[src/rtl/rsa_pkg.sv]
// rsa_pkg: shared FSM state encoding, default lane width and a small helper
// used by the skew feeder.
package rsa_pkg;

    localparam int RSA_DW_DEFAULT = 32;

    typedef enum logic [1:0] {
        S_IDLE   = 2'd0,
        S_STREAM = 2'd1,
        S_DRAIN  = 2'd2,
        S_DONE   = 2'd3
    } feeder_state_e;

    function automatic int maxInt(input int a, input int b);
        return (a > b) ? a : b;
    endfunction

endpackage

[src/rtl/skew_delay_line.sv]
// skew_delay_line: DEPTH-stage register chain of width W; DEPTH=0 is a
// plain wire so lane 0 needs no special casing in the parent.
module skew_delay_line #(
    parameter int DEPTH = 1,
    parameter int W     = 8
) (
    input  logic         clk,
    input  logic         rst,
    input  logic [W-1:0] d_i,
    output logic [W-1:0] q_o
);

    if (DEPTH == 0) begin : gWire
        logic unusedClockReset;
        assign unusedClockReset = clk ^ rst;
        assign q_o = d_i;
    end else begin : gChain
        logic [W-1:0] stage_q [DEPTH];

        // Shift the value one stage further down the chain every cycle.
        always_ff @(posedge clk or posedge rst) begin
            if (rst) begin
                for (int k = 0; k < DEPTH; k++) stage_q[k] <= '0;
            end else begin
                stage_q[0] <= d_i;
                for (int k = 1; k < DEPTH; k++) stage_q[k] <= stage_q[k-1];
            end
        end

        assign q_o = stage_q[DEPTH-1];
    end

endmodule

[src/rtl/rsa_skew_feeder.sv]
// rsa_skew_feeder: accepts up to L beats per job (A column + B row) and
// drives them onto the array edges with a skew equal to the lane index,
// then drains the skew pipeline and pulses done.
// Build macro RSA_FEEDER_ZERO_FILL_EN: lane data is forced to zero in every
// slot without a beat; when undefined, lanes hold their last beat value.
module rsa_skew_feeder
    import rsa_pkg::*;
#(
    parameter int X      = 4,
    parameter int Y      = 4,
    parameter int L      = 4,
    parameter int RSA_DW = RSA_DW_DEFAULT
) (
    input  logic                  clk,
    input  logic                  sys_rst,
    input  logic                  start,
    input  logic [$clog2(L):0]    k_len,
    output logic                  busy,
    output logic                  done,
    input  logic                  in_valid,
    output logic                  in_ready,
    input  logic [X*RSA_DW-1:0]   a_col,
    input  logic [Y*RSA_DW-1:0]   b_row,
    output logic [X*RSA_DW-1:0]   A_data,
    output logic [Y*RSA_DW-1:0]   B_data,
    output logic [Y-1:0]          new_cal_en,
    output logic [Y-1:0]          new_cal_done
);

    localparam int KW        = $clog2(L) + 1;
    localparam int DRAIN_LEN = maxInt(X, Y);
    localparam int CW        = $clog2(DRAIN_LEN) + 1;

    feeder_state_e state_q, state_d;
    logic [KW-1:0] len_q, len_d;
    logic [KW-1:0] beat_q, beat_d;
    logic [CW-1:0] drain_q, drain_d;
    logic          xferStrobe;
    logic          lastStrobe;

    logic [X*RSA_DW-1:0] aEntry_q, aIdle;
    logic [Y*RSA_DW-1:0] bEntry_q, bIdle;
    logic                enEntry_q;
    logic                lastEntry_q;

    // Job sequencing: next state, beat/drain counters and handshake outputs.
    always_comb begin
        state_d    = state_q;
        len_d      = len_q;
        beat_d     = beat_q;
        drain_d    = drain_q;
        busy       = 1'b0;
        done       = 1'b0;
        in_ready   = 1'b0;
        xferStrobe = 1'b0;
        lastStrobe = 1'b0;
        case (state_q)
            S_IDLE: begin
                if (start) begin
                    len_d  = (k_len > KW'(L)) ? KW'(L) : k_len;
                    beat_d = '0;
                    state_d = (k_len == '0) ? S_DONE : S_STREAM;
                end
            end
            S_STREAM: begin
                busy       = 1'b1;
                in_ready   = (beat_q < len_q);
                xferStrobe = in_valid && in_ready;
                lastStrobe = xferStrobe && (beat_q == len_q - KW'(1));
                if (lastStrobe) begin
                    beat_d  = '0;
                    drain_d = '0;
                    state_d = S_DRAIN;
                end else if (xferStrobe) begin
                    beat_d = beat_q + KW'(1);
                end
            end
            S_DRAIN: begin
                busy = 1'b1;
                if (drain_q == CW'(DRAIN_LEN - 1)) begin
                    drain_d = '0;
                    state_d = S_DONE;
                end else begin
                    drain_d = drain_q + CW'(1);
                end
            end
            S_DONE: begin
                done    = 1'b1;
                state_d = S_IDLE;
            end
            default: state_d = S_IDLE;
        endcase
    end

    // FSM state and counter registers.
    always_ff @(posedge clk or posedge sys_rst) begin
        if (sys_rst) begin
            state_q <= S_IDLE;
            len_q   <= '0;
            beat_q  <= '0;
            drain_q <= '0;
        end else begin
            state_q <= state_d;
            len_q   <= len_d;
            beat_q  <= beat_d;
            drain_q <= drain_d;
        end
    end

`ifdef RSA_FEEDER_ZERO_FILL_EN
    assign aIdle = '0;
    assign bIdle = '0;
`else
    assign aIdle = aEntry_q;
    assign bIdle = bEntry_q;
`endif

    // Entry stage common to all lanes; the per-lane chains add the skew.
    always_ff @(posedge clk or posedge sys_rst) begin
        if (sys_rst) begin
            aEntry_q    <= '0;
            bEntry_q    <= '0;
            enEntry_q   <= 1'b0;
            lastEntry_q <= 1'b0;
        end else begin
            aEntry_q    <= xferStrobe ? a_col : aIdle;
            bEntry_q    <= xferStrobe ? b_row : bIdle;
            enEntry_q   <= xferStrobe;
            lastEntry_q <= lastStrobe;
        end
    end

    for (genvar i = 0; i < X; i++) begin : gALane
        skew_delay_line #(.DEPTH(i), .W(RSA_DW)) uADelay (
            .clk (clk),
            .rst (sys_rst),
            .d_i (aEntry_q[i*RSA_DW +: RSA_DW]),
            .q_o (A_data[i*RSA_DW +: RSA_DW])
        );
    end

    for (genvar j = 0; j < Y; j++) begin : gBLane
        skew_delay_line #(.DEPTH(j), .W(RSA_DW)) uBDelay (
            .clk (clk),
            .rst (sys_rst),
            .d_i (bEntry_q[j*RSA_DW +: RSA_DW]),
            .q_o (B_data[j*RSA_DW +: RSA_DW])
        );
        skew_delay_line #(.DEPTH(j), .W(2)) uStrobeDelay (
            .clk (clk),
            .rst (sys_rst),
            .d_i ({lastEntry_q, enEntry_q}),
            .q_o ({new_cal_done[j], new_cal_en[j]})
        );
    end

endmodule

[config.mk]
export PLATFORM = ihp-sg13g2
export DESIGN_NAME = rsa_skew_feeder
export DESIGN_NICKNAME = d
export VERILOG_FILES = /design/src/rtl/rsa_pkg.sv /design/src/rtl/skew_delay_line.sv /design/src/rtl/rsa_skew_feeder.sv
export SDC_FILE = /design/constraint.sdc
export NUM_CORES = 1
export LEC_CHECK = 0
export BUFFER_PORTS_ARGS = -buffer_cell sg13g2_buf_4
export CORE_ASPECT_RATIO = 0.6
export CORE_MARGIN = 18
export CORE_UTILIZATION = 41
export CTS_CLUSTER_SIZE = 8
export DETAILED_ROUTE_END_ITERATION = 12
export GPL_TIMING_DRIVEN = 0
export PLACE_DENSITY = 0.65
export RECOVER_POWER = 25
export SKIP_LAST_GASP = 1
export SYNTH_ARGS = -nofsm -noshare
export SYNTH_HDL_FRONTEND = slang
export SYNTH_HIERARCHICAL = 1
export SYNTH_SLANG_ARGS = --single-unit
[constraint.sdc]
create_clock -name clk -period 11.2 [get_ports clk]
set_clock_uncertainty 0.15 [all_clocks]
set_input_delay 1.68 -clock clk [delete_from_list [all_inputs] [get_ports clk]]
set_output_delay 1.68 -clock clk [all_outputs]
set_load 0.005 [all_outputs]
[ihp-sg13g2_excerpts/config.mk]
# Some lines of ihp-sg13g2/config.mk
# A value set with ?= is a default, which the design's own settings replace.
export DONT_USE_CELLS += \
sg13g2_lgcp_1 \
sg13g2_sighold \
sg13g2_slgcp_1 \
sg13g2_dfrbp_2
export IO_PLACER_V ?= Metal2
export IO_PLACER_H ?= Metal3
export MIN_ROUTING_LAYER    ?= Metal2
export MAX_ROUTING_LAYER    ?= Metal5
[ihp-sg13g2_excerpts/tech.lef]
# Some lines of ihp-sg13g2/lef/sg13g2_tech.lef
LAYER Metal1
  TYPE ROUTING ;
  DIRECTION HORIZONTAL ;
  PITCH 0.42 ;
  WIDTH 0.16 ;
END Metal1
LAYER Metal2
  TYPE ROUTING ;
  DIRECTION VERTICAL ;
  PITCH 0.48 ;
  WIDTH 0.20 ;
END Metal2
LAYER Metal3
  TYPE ROUTING ;
  DIRECTION HORIZONTAL ;
  PITCH 0.42 ;
  WIDTH 0.20 ;
END Metal3
LAYER Metal4
  TYPE ROUTING ;
  DIRECTION VERTICAL ;
  PITCH 0.48 ;
  WIDTH 0.20 ;
END Metal4
LAYER Metal5
  TYPE ROUTING ;
  DIRECTION HORIZONTAL ;
  PITCH 0.42 ;
  WIDTH 0.20 ;
END Metal5
# Some lines of ihp-sg13g2/lef/sg13g2_stdcell.lef
SITE CoreSite
  CLASS CORE ;
  SIZE 0.48 BY 3.78 ;
END CoreSite
[ihp-sg13g2_excerpts/setRC.tcl]
# Some lines of ihp-sg13g2/setRC.tcl
# Resistance in kohm and capacitance in pF, per um of wire. Final timing uses extracted values instead.
set_layer_rc -layer Metal2 -resistance 2.53519E-03 -capacitance 1.69121E-04
set_layer_rc -layer Metal3 -resistance 1.54329E-03 -capacitance 1.82832E-04
set_layer_rc -layer Metal4 -resistance 6.31424E-04 -capacitance 1.66454E-04
set_layer_rc -layer Metal5 -resistance 6.84051E-04 -capacitance 8.57431E-05
set_wire_rc -signal -resistance 2.07259E-03 -capacitance 1.73072E-04
set_wire_rc -clock -resistance 2.48603E-03 -capacitance 1.44812E-04
[ihp-sg13g2_excerpts/cells.lib]
/* An excerpt, not the whole library; the values are those that the flow read. Cells: for some kinds
   of gate, the type with the most total area after synthesis of the first run. It also covers part
   of the worst setup path after synthesis of the first run. Delay tables are given for some arcs of
   that path. Where several tables fit an arc's edges, the slowest sets its delay; tables that set
   no delay on this path are left out. Other cells, attributes and tables are omitted. */
/* ihp-sg13g2/lib/sg13g2_stdcell_typ_1p20V_25C.lib */
library (sg13g2_stdcell_typ_1p20V_25C) {
  delay_model : table_lookup;
  capacitive_load_unit (1,pf);
  leakage_power_unit : "1pW";
  time_unit : "1ns";
  voltage_unit : "1V";
  nom_temperature : 25;
  nom_voltage : 1.2;
  operating_conditions (sg13g2_stdcell_typ_1p20V_25C) {
    process : 1;
    temperature : 25;
    voltage : 1.2;
  }
  lu_table_template (TIMING_DELAY_7x7ds1) {
    variable_1 : input_net_transition;
    variable_2 : total_output_net_capacitance;
  }
  cell (sg13g2_buf_1) {
    area : 7.2576;
    cell_leakage_power : 110.317;
    pin (X) {
      direction : "output";
      function : "A";
    }
    pin (A) {
      direction : "input";
      capacitance : 0.00226339;
    }
  }
  cell (sg13g2_buf_8) {
    area : 23.5872;
    pin (X) {
      direction : "output";
      function : "A";
      timing () {
        related_pin : "A";
        timing_sense : positive_unate;
        timing_type : combinational;
        cell_fall (TIMING_DELAY_7x7ds1) {
          index_1 ("0.0186, 0.0966, 0.174, 0.3294, 0.6408, 1.263, 2.5074");
          index_2 ("0.001, 0.1872, 0.312, 0.5184, 0.864, 1.44, 2.4");
          values ( \
            "0.0630408, 0.128584, 0.164302, 0.222447, 0.319423, 0.480942, 0.749679", \
            "0.100198, 0.166951, 0.202729, 0.260967, 0.357986, 0.519298, 0.787991", \
            "0.124937, 0.193854, 0.229647, 0.287936, 0.384826, 0.546217, 0.814808", \
            "0.160674, 0.234479, 0.270332, 0.328381, 0.425315, 0.58644, 0.855168", \
            "0.209615, 0.292884, 0.329405, 0.386781, 0.483137, 0.643491, 0.912004", \
            "0.270826, 0.368124, 0.405768, 0.465241, 0.5607, 0.720198, 0.98756", \
            "0.347584, 0.465706, 0.509064, 0.569767, 0.666411, 0.82741, 1.09411" \
          );
        }
      }
    }
    pin (A) {
      direction : "input";
      capacitance : 0.00856578;
    }
  }
  cell (sg13g2_dfrbpq_1) {
    area : 48.9888;
    cell_leakage_power : 510.516;
    pin (Q) {
      direction : "output";
      function : "IQ";
    }
    pin (CLK) {
      direction : "input";
      capacitance : 0.00276968;
    }
    pin (D) {
      direction : "input";
      capacitance : 0.00141962;
    }
    pin (RESET_B) {
      direction : "input";
      capacitance : 0.00508666;
    }
    ff (IQ,IQN) {
      clear : "RESET_B'";
      clocked_on : "CLK";
      next_state : "D";
    }
  }
  cell (sg13g2_mux2_1) {
    area : 18.144;
    cell_leakage_power : 246.339;
    pin (X) {
      direction : "output";
      function : "(!S*A0)+(S*A1)";
      timing () {
        related_pin : "S";
        timing_sense : negative_unate;
        timing_type : combinational;
        when : "(A0 * !A1)";
        cell_fall (TIMING_DELAY_7x7ds1) {
          index_1 ("0.0186, 0.0966, 0.174, 0.3294, 0.6408, 1.263, 2.5074");
          index_2 ("0.001, 0.0234, 0.039, 0.0648, 0.108, 0.18, 0.3");
          values ( \
            "0.138607, 0.204684, 0.240811, 0.299048, 0.395457, 0.555442, 0.821987", \
            "0.171992, 0.237997, 0.274246, 0.332492, 0.428918, 0.58914, 0.855724", \
            "0.193266, 0.259153, 0.295551, 0.353757, 0.450214, 0.610351, 0.876965", \
            "0.223782, 0.289763, 0.326061, 0.384371, 0.480781, 0.640974, 0.90745", \
            "0.268417, 0.334422, 0.370815, 0.429111, 0.525507, 0.685743, 0.952196", \
            "0.330238, 0.396961, 0.433315, 0.491585, 0.588106, 0.748273, 1.01484", \
            "0.412935, 0.481315, 0.517845, 0.576458, 0.672935, 0.833431, 1.0999" \
          );
        }
      }
    }
    pin (A0) {
      direction : "input";
      capacitance : 0.00278055;
    }
    pin (A1) {
      direction : "input";
      capacitance : 0.00288461;
    }
    pin (S) {
      direction : "input";
      capacitance : 0.00505031;
    }
  }
  cell (sg13g2_or3_1) {
    area : 12.7008;
    pin (X) {
      direction : "output";
      function : "(A+B+C)";
      timing () {
        related_pin : "C";
        timing_sense : positive_unate;
        timing_type : combinational;
        cell_fall (TIMING_DELAY_7x7ds1) {
          index_1 ("0.0186, 0.0966, 0.174, 0.3294, 0.6408, 1.263, 2.5074");
          index_2 ("0.001, 0.0234, 0.039, 0.0648, 0.108, 0.18, 0.3");
          values ( \
            "0.11264, 0.18736, 0.225768, 0.284654, 0.381402, 0.541525, 0.807811", \
            "0.141305, 0.216676, 0.254781, 0.314059, 0.410709, 0.570823, 0.837259", \
            "0.164365, 0.241043, 0.27962, 0.339115, 0.436031, 0.596188, 0.862563", \
            "0.199386, 0.278259, 0.316905, 0.37684, 0.474305, 0.634851, 0.901166", \
            "0.247848, 0.333104, 0.372336, 0.432446, 0.529649, 0.690653, 0.957826", \
            "0.310212, 0.407046, 0.448191, 0.509213, 0.606431, 0.766258, 1.0334", \
            "0.393843, 0.510343, 0.555991, 0.619816, 0.718433, 0.879112, 1.14576" \
          );
        }
      }
    }
    pin (A) {
      direction : "input";
      capacitance : 0.00259423;
    }
    pin (B) {
      direction : "input";
      capacitance : 0.00252763;
    }
    pin (C) {
      direction : "input";
      capacitance : 0.00240308;
    }
  }
}
# --- Word level (Yosys, flattened, before mapping) ---
# Index checks and enable logic that the tools add are counted.
word_totals:
  input_bits: 263
  wordCells: 66
  ff_bits: 659
  out_inout_bits: 267
classes:
  reduce_logical: 11
  n_eq_ne: 9
  n_addsub: 3
  mux: 18
  magnitude_cmp: 2
ops:
  columns: ["cell", "n"]
  rows:
  - ["two-way mux 3 bit", 6]
  - ["one-hot mux 3 bit (2 select lines)", 2]
  - ["two-way mux 2 bit", 4]
  - ["one-hot mux 2 bit (4 select lines)", 1]
  - ["adder 3 x 1 -> 3 bit, second input constant", 2]
  - ["!= test 2 bit, second input constant", 3]
  - ["AND reduction 3 bit", 2]
  - ["two-way mux 1 bit", 5]
  - ["equality test 2 bit, second input constant", 2]
  - ["AND reduction 2 bit", 2]
  - ["nonzero test 2 bit", 2]
  - ["equality test 3 x 2 -> 1 bit, second input constant", 1]
  - ["equality test 3 bit", 1]
  - ["> comparator 3 bit, second input constant", 1]
  - ["logical NOT 3 bit", 1]
  - ["< comparator 3 bit", 1]
  - ["!= test 3 bit, second input constant", 1]
  - ["subtractor 3 x 1 -> 3 bit, second input constant", 1]
  - ["equality test 2 x 1 -> 1 bit, second input constant", 1]
  - ["logical AND 1 bit", 2]
  - ["logical NOT 2 bit", 1]
  - ["OR reduction 2 bit", 1]

# --- Depth between registers and ports, before layout ---
# Gate-level depths: netlist of the first run.
logic_depth:
  depth_word: 5
  depth_mapped: 10
  ltp_nobuf: 6

# --- Cells and area by module ---
# The synthesis of the first run kept the hierarchy.
by_module_without_submodules:
  columns: ["mod", "n_inst", "area_each_um2", "seq_area_each_um2", "cells_each"]
  rows:
  - ["rsa_skew_feeder", 1, 19898.5, 13178.0, 623]
  - ["skew_delay_line at gALane[3].uADelay ...", 2, 4942.4, 4702.9, 129]
  - ["skew_delay_line at gALane[2].uADelay ...", 2, 3374.8, 3135.3, 97]
  - ["skew_delay_line at gALane[1].uADelay ...", 2, 1574.9, 1567.6, 33]
  - ["skew_delay_line at gALane[0].uADelay ...", 2, 232.2, 0.0, 32]
  - ["skew_delay_line at gBLane[3].uStrobeDelay", 1, 315.7, 293.9, 9]
  - ["skew_delay_line at gBLane[2].uStrobeDelay", 1, 217.7, 196.0, 7]
  - ["skew_delay_line at gBLane[1].uStrobeDelay", 1, 105.2, 98.0, 3]
  - ["skew_delay_line at gBLane[0].uStrobeDelay", 1, 14.5, 0.0, 2]

# --- Worst setup path before layout of the first run ---
# No wires, ideal clock.
synth_path:
  path_kind: "input to register"
  startpoint: "in in_valid"
  endpoint: "reg aEntry_q[0]"
  t_required_ns: 10.928
  setup_ns: 0.122
  cell_stages: 7
  arrival_ns: 2.326
  path_buffers: 3
  slack_ns: 8.603
  path_cell_list: "nand3_1 -> or3_1 -> buf_8 -> inv_16 -> buf_16 -> buf_16 -> mux2_1"
synth_via:
  elab_chain_cells: 2
synth_rtl:
  columns: ["item", "line", "text"]
  rows:
  - ["start, declared", "rsa_skew_feeder.sv:20", "input logic in_valid,"]
  - ["logical AND 1 bit", "rsa_skew_feeder.sv:68", "xferStrobe = in_valid && in_ready;"]
  - ["two-way mux 1 bit", "rsa_skew_feeder.sv:57", "case (state_q)"]
  - ["end signal, assigned", "rsa_skew_feeder.sv:126", "aEntry_q <= xferStrobe ? a_col : aIdle;"]
  - ["end, declared", "rsa_skew_feeder.sv:41", "logic [X*RSA_DW-1:0] aEntry_q, aIdle;"]
# Every way passes these cells.
# A chain may end at the register's enable or synchronous reset.

# --- The excerpt's cells in the synthesized netlist of the first run ---
synth_cell_usage:
  columns: ["lib_cell", "n", "total_area_um2"]
  rows:
  - ["dfrbpq_1", 665, 32577.6]
  - ["mux2_1", 259, 4699.3]
  - ["buf_1", 198, 1437.0]
  - ["buf_8", 3, 70.8]
  - ["or3_1", 3, 38.1]
  - ["types not in the excerpt (25)", 98, 1977.7]
  - ["total", 1226, 40800.4]

# --- Worst setup path after synthesis of the first run, arc by arc ---
# No wires, ideal clock.
synth_launch:
  path_kind: "input to register"
  port_arrival_ns: 1.6800
synth_arcs:
  columns: ["lib_cell", "arc", "edge_in_out", "in_slew_ns", "fanout", "load_cap_pF", "arc_delay_ns", "t_out_ns"]
  rows:
  - ["nand3_1", "A to Y", "rise to fall", 0.0000, 1, 0.0023, 0.0456, 1.7256]
  - ["or3_1", "C to X", "fall to fall", 0.0480, 1, 0.0084, 0.1483, 1.8739]
  - ["buf_8", "A to X", "fall to fall", 0.0506, 4, 0.0548, 0.0974, 1.9713]
  - ["inv_16", "A to Y", "fall to rise", 0.0367, 3, 0.0520, 0.0327, 2.0040]
  - ["buf_16", "A to X", "rise to rise", 0.0254, 10, 0.1734, 0.0934, 2.0974]
  - ["buf_16", "A to X", "rise to rise", 0.0566, 10, 0.0510, 0.0843, 2.1817]
  - ["mux2_1", "S to X", "rise to fall", 0.0282, 1, 0.0014, 0.1440, 2.3257]
synth_path_end:
  arrival_ns: 2.3257
  t_required_ns: 10.9284
  slack_ns: 8.6027

==> metrics.txt, run 1 <==
# TYPE chip_impl_metric gauge
chip_impl_metric{name="route.vias.total",unit=""} 11200
chip_impl_info{name="timing.critical_path.slowest_stage_cell",value="buf_1"} 1
chip_impl_metric{name="power_density",unit="nW/um^2"} 164
chip_impl_metric{name="final.min_clock_period",unit="ns"} 3.56
chip_impl_metric{name="wl_per_cell",unit="um"} 37.9
chip_impl_metric{name="synth_simple_gate_area_share",unit="%"} 0.983
chip_impl_metric{name="grt_start_max_net_pins",unit=""} 17
chip_impl_metric{name="drt_first_pass_iters",unit=""} 4
chip_impl_metric{name="top_level_ports",unit=""} 530
chip_impl_metric{name="synthesis.area_per_instance",unit="sq um"} 33.3
chip_impl_metric{name="dieArea",unit="sq um"} 124000
chip_impl_metric{name="pwr-share-clk",unit="%"} 24.1
chip_impl_metric{name="cts_buffer_depth",unit=""} 3
chip_impl_metric{name="cts.sinks",unit=""} 665
chip_impl_metric{name="rows",unit=""} 64
chip_impl_metric{name="ant_nets",unit=""} 0
chip_impl_metric{name="die_width",unit="um"} 443
chip_impl_metric{name="detailedPlacementHpwl",unit="um"} 60800
chip_impl_metric{name="taps",unit=""} 0
chip_impl_metric{name="synth_xor_xnor_area_share",unit="%"} 0.107
chip_impl_metric{name="die_height",unit="um"} 280
chip_impl_metric{name="finalCritPeriodShare",unit="%"} 31.8
chip_impl_metric{name="drv_fanout",unit=""} 1
chip_impl_metric{name="final_hold_viol_count",unit=""} 0
chip_impl_metric{name="setup_viol_count_final",unit=""} 0
chip_impl_metric{name="synth.yosys.seq_area_share",unit="%"} 79.8
chip_impl_info{name="timing.hold.worst.class",value="reg2reg"} 1
chip_impl_info{name="timing.critical_path.cells",value="buf_1 -> buf_1 -> inv_1 -> buf_1 -> buf_1 -> buf_1 -> buf_1 -> buf_1 -> buf_1"} 1
chip_impl_metric{name="placed_cells",unit=""} 1898
chip_impl_metric{name="power.static_leakage",unit="nW"} 3310
chip_impl_metric{name="post_cts_hold_buffer_count",unit=""} 0
chip_impl_info{name="cts_tree",value="done"} 1
chip_impl_info{name="largest_family_of_logic_cells_by_synthesized_area",value="multiplexers"} 1
chip_impl_info{name="failing_checks",value="max-fanout violations"} 1
chip_impl_metric{name="max_stage_delay_on_crit_path",unit="ns"} 0.30
chip_impl_metric{name="grt_antenna_before_repair",unit=""} 0
chip_impl_metric{name="avgViaCountPerCell",unit=""} 5.58
chip_impl_metric{name="seq_power_share",unit="%"} 56.3
chip_impl_metric{name="diodes",unit=""} 0
chip_impl_info{name="final_common_cell",value="dfrbpq_1"} 1
chip_impl_info{name="clockRootBuffer",value="buf_16"} 1
chip_impl_info{name="timing.critical_path.mode_cell",value="buf_1"} 1
chip_impl_info{name="worstSetupEndpointType",value="async pin"} 1
chip_impl_metric{name="floorplan.initialDensity",unit="%"} 41.5
chip_impl_metric{name="placeableCoreArea",unit="sq um"} 98400
chip_impl_metric{name="critical_path.max_fanout",unit=""} 8
chip_impl_metric{name="postCtsSetupRepairBufs",unit=""} 0
chip_impl_metric{name="drv_cap",unit=""} 0
chip_impl_metric{name="io_buffers",unit=""} 529
chip_impl_info{name="worstSetupStartpointType",value="input pin"} 1
chip_impl_metric{name="internal_power",unit="W"} 0.00750
chip_impl_metric{name="post_synth_inst_count",unit=""} 1226
chip_impl_metric{name="max_slew.worst_pin.slew",unit="ns"} 0.725
chip_impl_metric{name="synth_compound_area_share",unit="%"} 0.258
chip_impl_metric{name="timing.critical_path.arrival",unit="ns"} 3.55
chip_impl_metric{name="fmax",unit="MHz"} 281
chip_impl_info{name="status",value="finished with violations"} 1
chip_impl_metric{name="grt_pass1_wl",unit="um"} 110000
chip_impl_metric{name="muxShareOfSynthArea",unit="%"} 11.5
chip_impl_metric{name="number_of_distinct_library_cell_variants_in_the_gate_level_netlist_after_synthesis",unit=""} 30
chip_impl_metric{name="syn-num-nets",unit=""} 1489
chip_impl_metric{name="combinational_power_share",unit="%"} 19.6
chip_impl_metric{name="totalPowerFinal",unit="W"} 0.00899
chip_impl_metric{name="worst_ep_required_time",unit="ns"} 11.19
chip_impl_metric{name="first_global_vias",unit=""} 12900
chip_impl_metric{name="max_slew_margin",unit="%"} 71.1
chip_impl_metric{name="routabilityCongestion",unit=""} 0.589
chip_impl_metric{name="switching_power",unit="W"} 0.00150
chip_impl_metric{name="number_of_gates_resized_after_cts",unit=""} 0
chip_impl_metric{name="final_layout_size_suffix_gt1_share",unit="%"} 34.1
chip_impl_metric{name="report.final.slew_viol_count",unit=""} 0
chip_impl_metric{name="finish.cell_count_without_fillers",unit=""} 2013
chip_impl_metric{name="cts.clk_slew.worst_paths",unit="ns"} 0.02
chip_impl_metric{name="ir_worst_vdd",unit="mV"} 1.98
chip_impl_metric{name="overflow",unit=""} 0
chip_impl_metric{name="number_of_drc_markers_after_the_initial_detailed_route_iteration",unit=""} 451
chip_impl_metric{name="synth.cell_area",unit="sq um"} 40800
chip_impl_metric{name="drt_drc_violations_left",unit=""} 0
chip_impl_info{name="final_cell_mix",value="dfrbpq_1 (665), buf_4 (528), buf_1 (342), mux2_1 (259), buf_16 (143)"} 1
chip_impl_info{name="setup.worst_path.class",value="in2async"} 1
chip_impl_info{name="rsz0062_at_grt",value="false"} 1
chip_impl_metric{name="yosysWarningCount",unit=""} 15
chip_impl_metric{name="cts_made_buffers",unit=""} 101
chip_impl_metric{name="timing.setup.tns",unit="ns"} 0
chip_impl_metric{name="track_usage",unit="%"} 7.87
chip_impl_metric{name="post-route-util",unit="%"} 55.6
chip_impl_metric{name="drt_wl_total",unit="um"} 76300
chip_impl_metric{name="finalNetCount",unit=""} 2264
chip_impl_metric{name="power.switching_fraction",unit="%"} 16.6
chip_impl_metric{name="layout-area-overhead-vs-synth",unit="%"} 34.0
chip_impl_metric{name="synth-seq-cells",unit=""} 665
chip_impl_metric{name="clock_latency",unit="ns"} 0.33
chip_impl_metric{name="htree_num_levels",unit=""} 4
logic make-up after synthesis:
logic type	count (synthesis)
AO/OA/AOI/OAI	9
XOR/XNOR	3
buffers and inverters	248
flip-flops	665
multiplexers	259
AND/OR/NAND/NOR	42
cell usage after synthesis, drive strengths merged:
cell / count / area [sq um]
xor2: 2 / 29.0
a221oi: 3 / 43.5
or2: 2 / 18.1
a21oi: 1 / 9.07
o21ai: 3 / 27.2
or3: 3 / 38.1
and2: 1 / 9.07
mux2: 259 / 4700
nor2b: 7 / 67.1
nand4: 3 / 32.7
dfrbpq: 665 / 32600
and3: 1 / 12.7
nand2b: 5 / 45.4
a21o: 2 / 25.4
inv: 17 / 142
nor4: 1 / 10.9
nor3: 3 / 27.2
nand3b: 2 / 25.4
xnor2: 1 / 14.5
nand3: 5 / 45.4
buf: 231 / 2830
nor2: 5 / 39.9
nand2: 4 / 29.0
flip-flops by register name, summed over array words and instances (netlist names):
signal and count:
aEntry_q 128, bEntry_q 128, gALane.uADelay/q_o 96, gALane.uADelay/gChain.stage_q 96, gBLane.uBDelay/q_o 96, gBLane.uBDelay/gChain.stage_q 96
gBLane.uStrobeDelay/q_o 6, gBLane.uStrobeDelay/gChain.stage_q 6, beat_q 3, drain_q 3, len_q 3, state_q 2
enEntry_q 1, lastEntry_q 1
metal layers:
layer | wire, um | GRT usage [%]
Metal5 | 0 | 0
Metal4 | 300 | 0
Metal3 | 32900 | 12.6
Metal2 | 43200 | 19.6
final timing paths:
kind / slack [ns] / cells after the start / startpoint / endpoint
max in group clk: 7.84 / 10 / in_valid / aEntry_q[25]$_DFFE_PP0P_
hold reg to reg: 0.04 / 0 / gBLane[3].uBDelay/gChain.stage_q[37]$_DFF_PP0_ / gBLane[3].uBDelay/q_o[5]$_DFF_PP0_
setup reg to reg: 8.77 / 10 / len_q[0]$_DFFE_PP0P_ / aEntry_q[25]$_DFFE_PP0P_
hold / removal: 0.04 / 0 / gBLane[3].uBDelay/gChain.stage_q[37]$_DFF_PP0_ / gBLane[3].uBDelay/q_o[5]$_DFF_PP0_
min in group asynchronous: 1.63 / 2 / sys_rst / gBLane[2].uBDelay/q_o[2]$_DFF_PP0_
setup / recovery: 7.64 / 9 / sys_rst / aEntry_q[119]$_DFFE_PP0P_
cell type report:
| type | instances | area [sq um] |
|---|---|---|
| fill | 4657 | 43700 |
| sequential | 665 | 32600 |
| timing repair buffer | 672 | 8710 |
| multi-input combinational | 313 | 5250 |
| clock buffer | 114 | 5170 |
| buffer | 231 | 2830 |
| inverter | 17 | 138 |
| clock inverter | 1 | 5.44 |
critical path: cells and delay by family:
kind,cells,cell delay (ns)
buffers and inverters,9,1.85
power by group through the flow:
stage | Clock (W) | Sequential, W | Combinational (W)
6_report | 0.00217 | 0.00506 | 0.00176
5_1_grt | 0.00228 | 0.00514 | 0.00190
4_1_cts | 0.00220 | 0.00507 | 0.00181
3_5_place_dp | 0 | 0.00509 | 0.00180
3_3_place_gp | 0 | 0.00510 | 0.00172
2_1_floorplan | 0 | 0.00503 | 0.000914
per-stage QoR:
step	hold slack [ns]	setup slack [ns]	cell area (sq um)
global placement	0.0337	2.25	48500
CTS	0.0220	7.55	54700
finish	0.0359	7.64	54700
global route	0.0179	7.29	54700
floorplan	0.0336	4.62	40800
detailed placement	0.0342	7.18	49500
(Power assumes the default switching activity.)
==> run 2: changes to the inputs <==
PLACE_DENSITY = 0.68   (was 0.65)
clock period = 3.1 ns   (was 11.2 ns; I/O delays follow)
==> run 2 against run 1 <==
Compared with the run above:
- the run still ends with max-fanout violations unresolved
- sequential power grew to 3.6 times the previous value
- clock-buffer cell count stayed put
- wire length is 2.4% higher
- critical endpoint is now bEntry_q[54]$_DFFE_PP0P_
- register-to-register slack worse by 8.1 ns
- total power grew to 3.6 times the previous value
- highest routed layer unchanged
- cell count is 0.30% higher
- clock power grew to 3.6 times the previous value
- worst setup slack worse by 7.0 ns
- core utilization is 0.13 points higher
- hold slack better by 0.0023 ns
- critical path type is now reg2reg
- sequential cell count stayed put
- die area stayed put
==> metrics.txt, run 2 (synthesis results as in run 1) <==
# TYPE chip_impl_metric gauge
chip_impl_metric{name="layout_setup_ws",unit="ns"} 0.649
chip_impl_metric{name="final.min_clock_period",unit="ns"} 2.45
chip_impl_metric{name="grt_start_max_net_pins",unit=""} 17
chip_impl_metric{name="fmax",unit="MHz"} 408
chip_impl_metric{name="die_width",unit="um"} 443
chip_impl_metric{name="max_slew.worst_pin.slew",unit="ns"} 0.772
chip_impl_metric{name="grt_antenna_before_repair",unit=""} 0
chip_impl_metric{name="diodes",unit=""} 0
chip_impl_info{name="setup.worst_path.class",value="reg2reg"} 1
chip_impl_metric{name="top_level_ports",unit=""} 530
chip_impl_metric{name="ant_nets",unit=""} 0
chip_impl_metric{name="floorplan.initialDensity",unit="%"} 41.5
chip_impl_info{name="worstSetupEndpointType",value="flip-flop"} 1
chip_impl_metric{name="layout-area-overhead-vs-synth",unit="%"} 34.3
chip_impl_metric{name="drt_drc_violations_left",unit=""} 0
chip_impl_metric{name="die_height",unit="um"} 280
chip_impl_metric{name="post-route-util",unit="%"} 55.7
chip_impl_metric{name="finalNetCount",unit=""} 2270
chip_impl_metric{name="cts_made_buffers",unit=""} 101
chip_impl_metric{name="report.final.slew_viol_count",unit=""} 0
chip_impl_metric{name="cts.sinks",unit=""} 665
chip_impl_metric{name="first_global_vias",unit=""} 12900
chip_impl_metric{name="taps",unit=""} 0
chip_impl_metric{name="grt_pass1_wl",unit="um"} 112000
chip_impl_metric{name="cts.clk_slew.worst_paths",unit="ns"} 0.02
chip_impl_info{name="largest_registers",value="aEntry_q: 128 flops, bEntry_q: 128 flops"} 1
chip_impl_metric{name="number_of_drc_markers_after_the_initial_detailed_route_iteration",unit=""} 440
chip_impl_metric{name="worst-r2r-setup-slack",unit="ns"} 0.65
chip_impl_info{name="final_common_cell",value="dfrbpq_1"} 1
chip_impl_metric{name="io_buffers",unit=""} 529
chip_impl_metric{name="critical_path.max_fanout",unit=""} 8
chip_impl_info{name="cts_tree",value="done"} 1
chip_impl_metric{name="route.vias.total",unit=""} 11300
chip_impl_metric{name="power_density",unit="nW/um^2"} 595
chip_impl_metric{name="wl_per_cell",unit="um"} 38.7
chip_impl_metric{name="final_layout_size_suffix_gt1_share",unit="%"} 34.1
chip_impl_metric{name="drt_first_pass_iters",unit=""} 4
chip_impl_metric{name="track_usage",unit="%"} 8.06
chip_impl_metric{name="placeableCoreArea",unit="sq um"} 98400
chip_impl_metric{name="power.static_leakage",unit="nW"} 3310
chip_impl_metric{name="postCtsSetupRepairBufs",unit=""} 0
chip_impl_info{name="rsz0062_at_grt",value="false"} 1
chip_impl_metric{name="final_hold_viol_count",unit=""} 0
chip_impl_metric{name="dieArea",unit="sq um"} 124000
chip_impl_metric{name="overflow",unit=""} 0
chip_impl_metric{name="finish.cell_count_without_fillers",unit=""} 2019
chip_impl_metric{name="fill_cells",unit=""} 4601
chip_impl_metric{name="rows",unit=""} 64
chip_impl_metric{name="detailedPlacementHpwl",unit="um"} 61300
chip_impl_metric{name="worst_ep_required_time",unit="ns"} 3.15
chip_impl_metric{name="cts_buffer_depth",unit=""} 3
chip_impl_metric{name="drt_wl_total",unit="um"} 78100
chip_impl_info{name="clockRootBuffer",value="buf_16"} 1
chip_impl_info{name="worstSetupStartpointType",value="flip-flop"} 1
chip_impl_metric{name="clock_latency",unit="ns"} 0.33
chip_impl_metric{name="finalCritPeriodShare",unit="%"} 79.0
chip_impl_metric{name="setup_viol_count_final",unit=""} 0
chip_impl_info{name="failing_checks",value="max-fanout violations"} 1
chip_impl_metric{name="avgViaCountPerCell",unit=""} 5.60
chip_impl_metric{name="drv_cap",unit=""} 0
chip_impl_metric{name="htree_num_levels",unit=""} 4
chip_impl_metric{name="max_slew_margin",unit="%"} 69.2
chip_impl_metric{name="post-place-ws",unit="ns"} 0.536
chip_impl_metric{name="drv_fanout",unit=""} 1
chip_impl_metric{name="placed_cells",unit=""} 1895
chip_impl_metric{name="ir_worst_vdd",unit="mV"} 6.26
chip_impl_metric{name="timing.critical_path.arrival",unit="ns"} 2.50
chip_impl_info{name="timing.hold.worst.class",value="reg2reg"} 1
chip_impl_info{name="final_cell_mix",value="dfrbpq_1 (665), buf_4 (528), buf_1 (339), mux2_1 (259), buf_16 (143)"} 1
chip_impl_metric{name="routabilityCongestion",unit=""} 0.561
chip_impl_metric{name="timing.setup.tns",unit="ns"} 0
chip_impl_info{name="status",value="finished with violations"} 1
==> run 2: area by class of cell <==
type	count	area (sq um)	share of cell area [%]
multi-input combinational	313	5250	9.58
sequential	665	32600	59.4
clock inverter	1	5.44	0.00993
inverter	17	143	0.262
timing repair buffer	678	8830	16.1
clock buffer	114	5170	9.43
buffer	231	2830	5.17
==> run 2: worst max-delay path, stage by stage, from the launching register on <==
cell and delay, ns:
dfrbpq_1 0.22, nor2b_1 0.16, a221oi_1 0.11, or3_1 0.19, buf_8 0.10, inv_16 0.03
buf_16 0.07, buf_1 0.58, buf_16 0.22, buf_1 0.26, mux2_1 0.23
==> run 2: worst paths after layout <==
path	from	to	cells after the start
worst max-delay path	len_q[0]$_DFFE_PP0P_	bEntry_q[54]$_DFFE_PP0P_	10
worst min-delay path	gBLane[2].uBDelay/gChain.stage_q[54]$_DFF_PP0_	gBLane[2].uBDelay/q_o[22]$_DFF_PP0_	0
worst max register to register	len_q[0]$_DFFE_PP0P_	bEntry_q[54]$_DFFE_PP0P_	10
worst min register to register	gBLane[2].uBDelay/gChain.stage_q[54]$_DFF_PP0_	gBLane[2].uBDelay/q_o[22]$_DFF_PP0_	0
max in group asynchronous	sys_rst	bEntry_q[67]$_DFFE_PP0P_	7
min in group asynchronous	sys_rst	gBLane[3].uBDelay/q_o[30]$_DFF_PP0_	3
==> run 2: through the flow <==
stage	power, W	hold WS [ns]	cell area [sq um]
2_1_floorplan	0.0214	0.0336	40800
3_3_place_gp	0.0245	0.0336	48500
3_5_place_dp	0.0249	0.0342	49500
4_1_cts	0.0329	0.0000862	54800
5_1_grt	0.0338	0.0189	54800
6_report	0.0326	0.0382	54800
==> run 2: timing repair <==
action	in CTS	in global routing
hold endpoints to repair	9	0
resized for setup	0	0
hold buffers	9	0
==> run 2: routing by layer <==
metal   vias up  wire [um]  GRT usage, %
Metal5        -          0             0
Metal4        0       1050         0.178
Metal3       92      32000          12.3
Metal2     5183      45100          20.7
Metal1     6032          -             -
==> run 2: power breakdown <==
| part | internal, W | total (W) | switching (W) |
|---|---|---|---|
| clock | 0.00533 | 0.00788 | 0.00254 |
| combinational | 0.00433 | 0.00646 | 0.00213 |
| sequential | 0.0175 | 0.0183 | 0.000814 |
| total | 0.0271 | 0.0326 | 0.00549 |
==> run 3: changes to the inputs <==
clock period = 2 ns   (was 3.1 ns; I/O delays follow)
==> run 3 against run 2 <==
Compared with the run above:
- the flow still finishes with violations (max-fanout violations)
- first-iteration DRC count up 17%
- wire length up 9.0%
- die area unchanged
- non-clock buffer count up 257
- worst setup slack worse by 0.55 ns
- clock-buffer cell count unchanged
- register-to-register slack worse by 0.55 ns
- cell count up 13%
- global-route usage up 0.68 points
- design area up 7.8%
- critical path type unchanged
- largest power group unchanged
- highest routed layer is now Metal5
==> metrics.txt, run 3 (synthesis results as in run 1) <==
# TYPE chip_impl_metric gauge
chip_impl_info{name="status",value="finished with violations"} 1
chip_impl_info{name="failing_checks",value="max-fanout violations"} 1
chip_impl_metric{name="critical_path.max_fanout",unit=""} 8
chip_impl_metric{name="drt_wl_total",unit="um"} 85200
chip_impl_info{name="final_cell_mix",value="dfrbpq_1 (665), buf_4 (531), buf_1 (315), dlygate4sd3_1 (266), mux2_1 (259)"} 1
chip_impl_info{name="setup.worst_path.class",value="reg2reg"} 1
chip_impl_metric{name="dr_wl_metal4",unit="um"} 989
chip_impl_info{name="cp-startpoint",value="len_q[0]$_DFFE_PP0P_"} 1
chip_impl_metric{name="drv_fanout",unit=""} 1
chip_impl_info{name="timing.hold.worst.class",value="reg2reg"} 1
chip_impl_metric{name="die_height",unit="um"} 280
chip_impl_metric{name="track_usage",unit="%"} 8.74
chip_impl_metric{name="report.final.slew_viol_count",unit=""} 0
chip_impl_metric{name="fmax",unit="MHz"} 527
chip_impl_metric{name="worst_ep_required_time",unit="ns"} 2.04
chip_impl_info{name="final_common_cell",value="dfrbpq_1"} 1
chip_impl_metric{name="htree_num_levels",unit=""} 4
chip_impl_metric{name="power.static_leakage",unit="nW"} 3150
chip_impl_metric{name="post-route-util",unit="%"} 60.1
chip_impl_metric{name="top_level_ports",unit=""} 530
chip_impl_metric{name="taps",unit=""} 0
chip_impl_metric{name="grt_antenna_before_repair",unit=""} 0
chip_impl_info{name="critical_path.reg2reg.startpoint",value="len_q[0]$_DFFE_PP0P_"} 1
chip_impl_metric{name="final.min_clock_period",unit="ns"} 1.90
chip_impl_metric{name="layout_setup_ws",unit="ns"} 0.101
chip_impl_metric{name="timing.critical_path.arrival",unit="ns"} 1.94
chip_impl_info{name="timing.critical_path.cells",value="nor2b_1 -> a221oi_1 -> or3_1 -> buf_8 -> inv_16 -> buf_16 -> buf_4 -> buf_16 -> buf_2 -> mux2_1"} 1
chip_impl_metric{name="routabilityCongestion",unit=""} 0.561
chip_impl_metric{name="setup_viol_count_final",unit=""} 0
chip_impl_metric{name="worst-r2r-setup-slack",unit="ns"} 0.10
chip_impl_metric{name="placeableCoreArea",unit="sq um"} 98400
chip_impl_metric{name="floorplan.initialDensity",unit="%"} 41.5
chip_impl_metric{name="clock_latency",unit="ns"} 0.33
chip_impl_metric{name="power_density",unit="nW/um^2"} 866
chip_impl_metric{name="route.metal3.wl",unit="um"} 33100
chip_impl_metric{name="max_stage_delay_on_crit_path",unit="ns"} 0.23
chip_impl_metric{name="rr_worst_depth",unit=""} 10
chip_impl_metric{name="grt_pass1_wl",unit="um"} 122000
chip_impl_metric{name="ant_nets",unit=""} 0
chip_impl_info{name="clockRootBuffer",value="buf_16"} 1
chip_impl_metric{name="rows",unit=""} 64
chip_impl_metric{name="drv_cap",unit=""} 0
chip_impl_metric{name="detailedPlacementHpwl",unit="um"} 61300
chip_impl_metric{name="finalCritPeriodShare",unit="%"} 94.9
chip_impl_info{name="cts_tree",value="done"} 1
chip_impl_metric{name="cts.sinks",unit=""} 665
chip_impl_info{name="reg2reg_to",value="aEntry_q[2]$_DFFE_PP0P_"} 1
chip_impl_metric{name="cts_made_buffers",unit=""} 101
chip_impl_info{name="timing.critical_path.mode_cell",value="buf_16"} 1
chip_impl_info{name="worstSetupEndpointType",value="flip-flop"} 1
chip_impl_metric{name="wl_per_cell",unit="um"} 37.4
chip_impl_metric{name="layout-area-overhead-vs-synth",unit="%"} 44.8
chip_impl_metric{name="final_layout_size_suffix_gt1_share",unit="%"} 31.2
chip_impl_metric{name="diodes",unit=""} 0
chip_impl_metric{name="finalNetCount",unit=""} 2527
chip_impl_metric{name="route.vias.total",unit=""} 12700
chip_impl_metric{name="drt_drc_violations_left",unit=""} 0
chip_impl_info{name="worstSetupStartpointType",value="flip-flop"} 1
chip_impl_metric{name="drt-metal2-wl",unit="um"} 51000
chip_impl_info{name="rsz0062_at_grt",value="false"} 1
chip_impl_info{name="largest_registers",value="aEntry_q: 128 flops, bEntry_q: 128 flops"} 1
chip_impl_info{name="endpoint",value="aEntry_q[2]$_DFFE_PP0P_"} 1
chip_impl_info{name="timing.critical_path.slowest_stage_cell",value="mux2_1"} 1
chip_impl_metric{name="grt_start_max_net_pins",unit=""} 17
chip_impl_metric{name="cts_buffer_depth",unit=""} 3
chip_impl_metric{name="drt_first_pass_iters",unit=""} 4
chip_impl_metric{name="number_of_drc_markers_after_the_initial_detailed_route_iteration",unit=""} 516
chip_impl_metric{name="cts.clk_slew.worst_paths",unit="ns"} 0.03
chip_impl_metric{name="avgViaCountPerCell",unit=""} 5.56
chip_impl_metric{name="first_global_vias",unit=""} 14100
chip_impl_metric{name="worstHoldPathCells",unit=""} 0
chip_impl_metric{name="io_buffers",unit=""} 529
chip_impl_metric{name="final_hold_viol_count",unit=""} 0
chip_impl_metric{name="max_slew.worst_pin.slew",unit="ns"} 0.382
chip_impl_metric{name="die_width",unit="um"} 443
chip_impl_metric{name="max_slew_margin",unit="%"} 84.8
chip_impl_metric{name="dieArea",unit="sq um"} 124000
chip_impl_metric{name="post-place-ws",unit="ns"} -0.453
chip_impl_metric{name="ir_worst_vdd",unit="mV"} 10.5
chip_impl_metric{name="overflow",unit=""} 0
==> run 3: cell count changes in the layout (fill, tap and decap cells not counted), sizes merged <==
cell         previous run  this run
dlygate4sd3             9       266
==> run 3: layer usage <==
| layer | vias to the layer above | global-route usage [%] | share of wire [%] |
|---|---|---|---|
| Metal5 | - | 0 | 0.021 |
| Metal4 | 3 | 0.123 | 1.2 |
| Metal3 | 117 | 12.6 | 39 |
| Metal1 | 6546 | - | - |
| Metal2 | 5988 | 23.4 | 60 |
==> run 3: layout make-up <==
type | instances | area, sq um
timing repair buffer | 935 | 13100
sequential | 665 | 32600
fill | 4247 | 39300
clock buffer | 114 | 5170
buffer | 231 | 2830
clock inverter | 1 | 5.44
inverter | 17 | 142
multi-input combinational | 313 | 5250
==> run 3: timing repair <==
| action | in CTS | in global routing |
|---|---|---|
| endpoints found under the setup margin | 192 | 133 |
| hold endpoints to repair | 262 | 4 |
| gates resized for setup | 9 | 18 |
| hold buffers | 262 | 4 |
| setup buffers | 0 | 0 |
==> run 3: worst min path at each step <==
stage,from,end
after floorplan,gALane[2].uADelay/gChain.stage_q[32]$_DFF_PP0_,gALane[2].uADelay/q_o[0]$_DFF_PP0_
after global placement,gBLane[3].uBDelay/gChain.stage_q[80]$_DFF_PP0_,gBLane[3].uBDelay/gChain.stage_q[48]$_DFF_PP0_
after detailed placement,gALane[2].uADelay/gChain.stage_q[46]$_DFF_PP0_,gALane[2].uADelay/q_o[14]$_DFF_PP0_
after CTS,gALane[3].uADelay/gChain.stage_q[75]$_DFF_PP0_,gALane[3].uADelay/gChain.stage_q[43]$_DFF_PP0_
after global routing,gBLane[3].uStrobeDelay/gChain.stage_q[3]$_DFF_PP0_,gBLane[3].uStrobeDelay/q_o[1]$_DFF_PP0_
final,gBLane[3].uStrobeDelay/gChain.stage_q[3]$_DFF_PP0_,gBLane[3].uStrobeDelay/q_o[1]$_DFF_PP0_
==> run 3: critical path: cells and delay by family, from the launching register on <==
kind | cells | cell delay (ns)
AO/OA/AOI/OAI | 1 | 0.12
multiplexers | 1 | 0.23
buffers and inverters | 6 | 0.70
flip-flops | 1 | 0.22
AND/OR/NAND/NOR | 2 | 0.35
==> run 3: where the power goes <==
| part | switching [W] | total (W) | internal, W |
|---|---|---|---|
| clock | 0.00401 | 0.0123 | 0.00826 |
| combinational | 0.00353 | 0.0105 | 0.00692 |
| sequential | 0.00136 | 0.0284 | 0.0271 |
==> run 3: metrics by stage <==
step / hold slack (ns) / total power (W) / std cells / cell area (sq um) / setup TNS [ns]
2_1_floorplan: 0.0336 / 0.0332 / 1226 / 40800 / 0
3_3_place_gp: 0.0336 / 0.0380 / 1755 / 48500 / -152.18
3_5_place_dp: 0.0342 / 0.0386 / 1895 / 49500 / -71.39
4_1_cts: 0.0000862 / 0.0513 / 2272 / 59000 / 0
5_1_grt: 0.0148 / 0.0530 / 2276 / 59100 / 0
6_report: 0.0374 / 0.0512 / 2276 / 59100 / 0
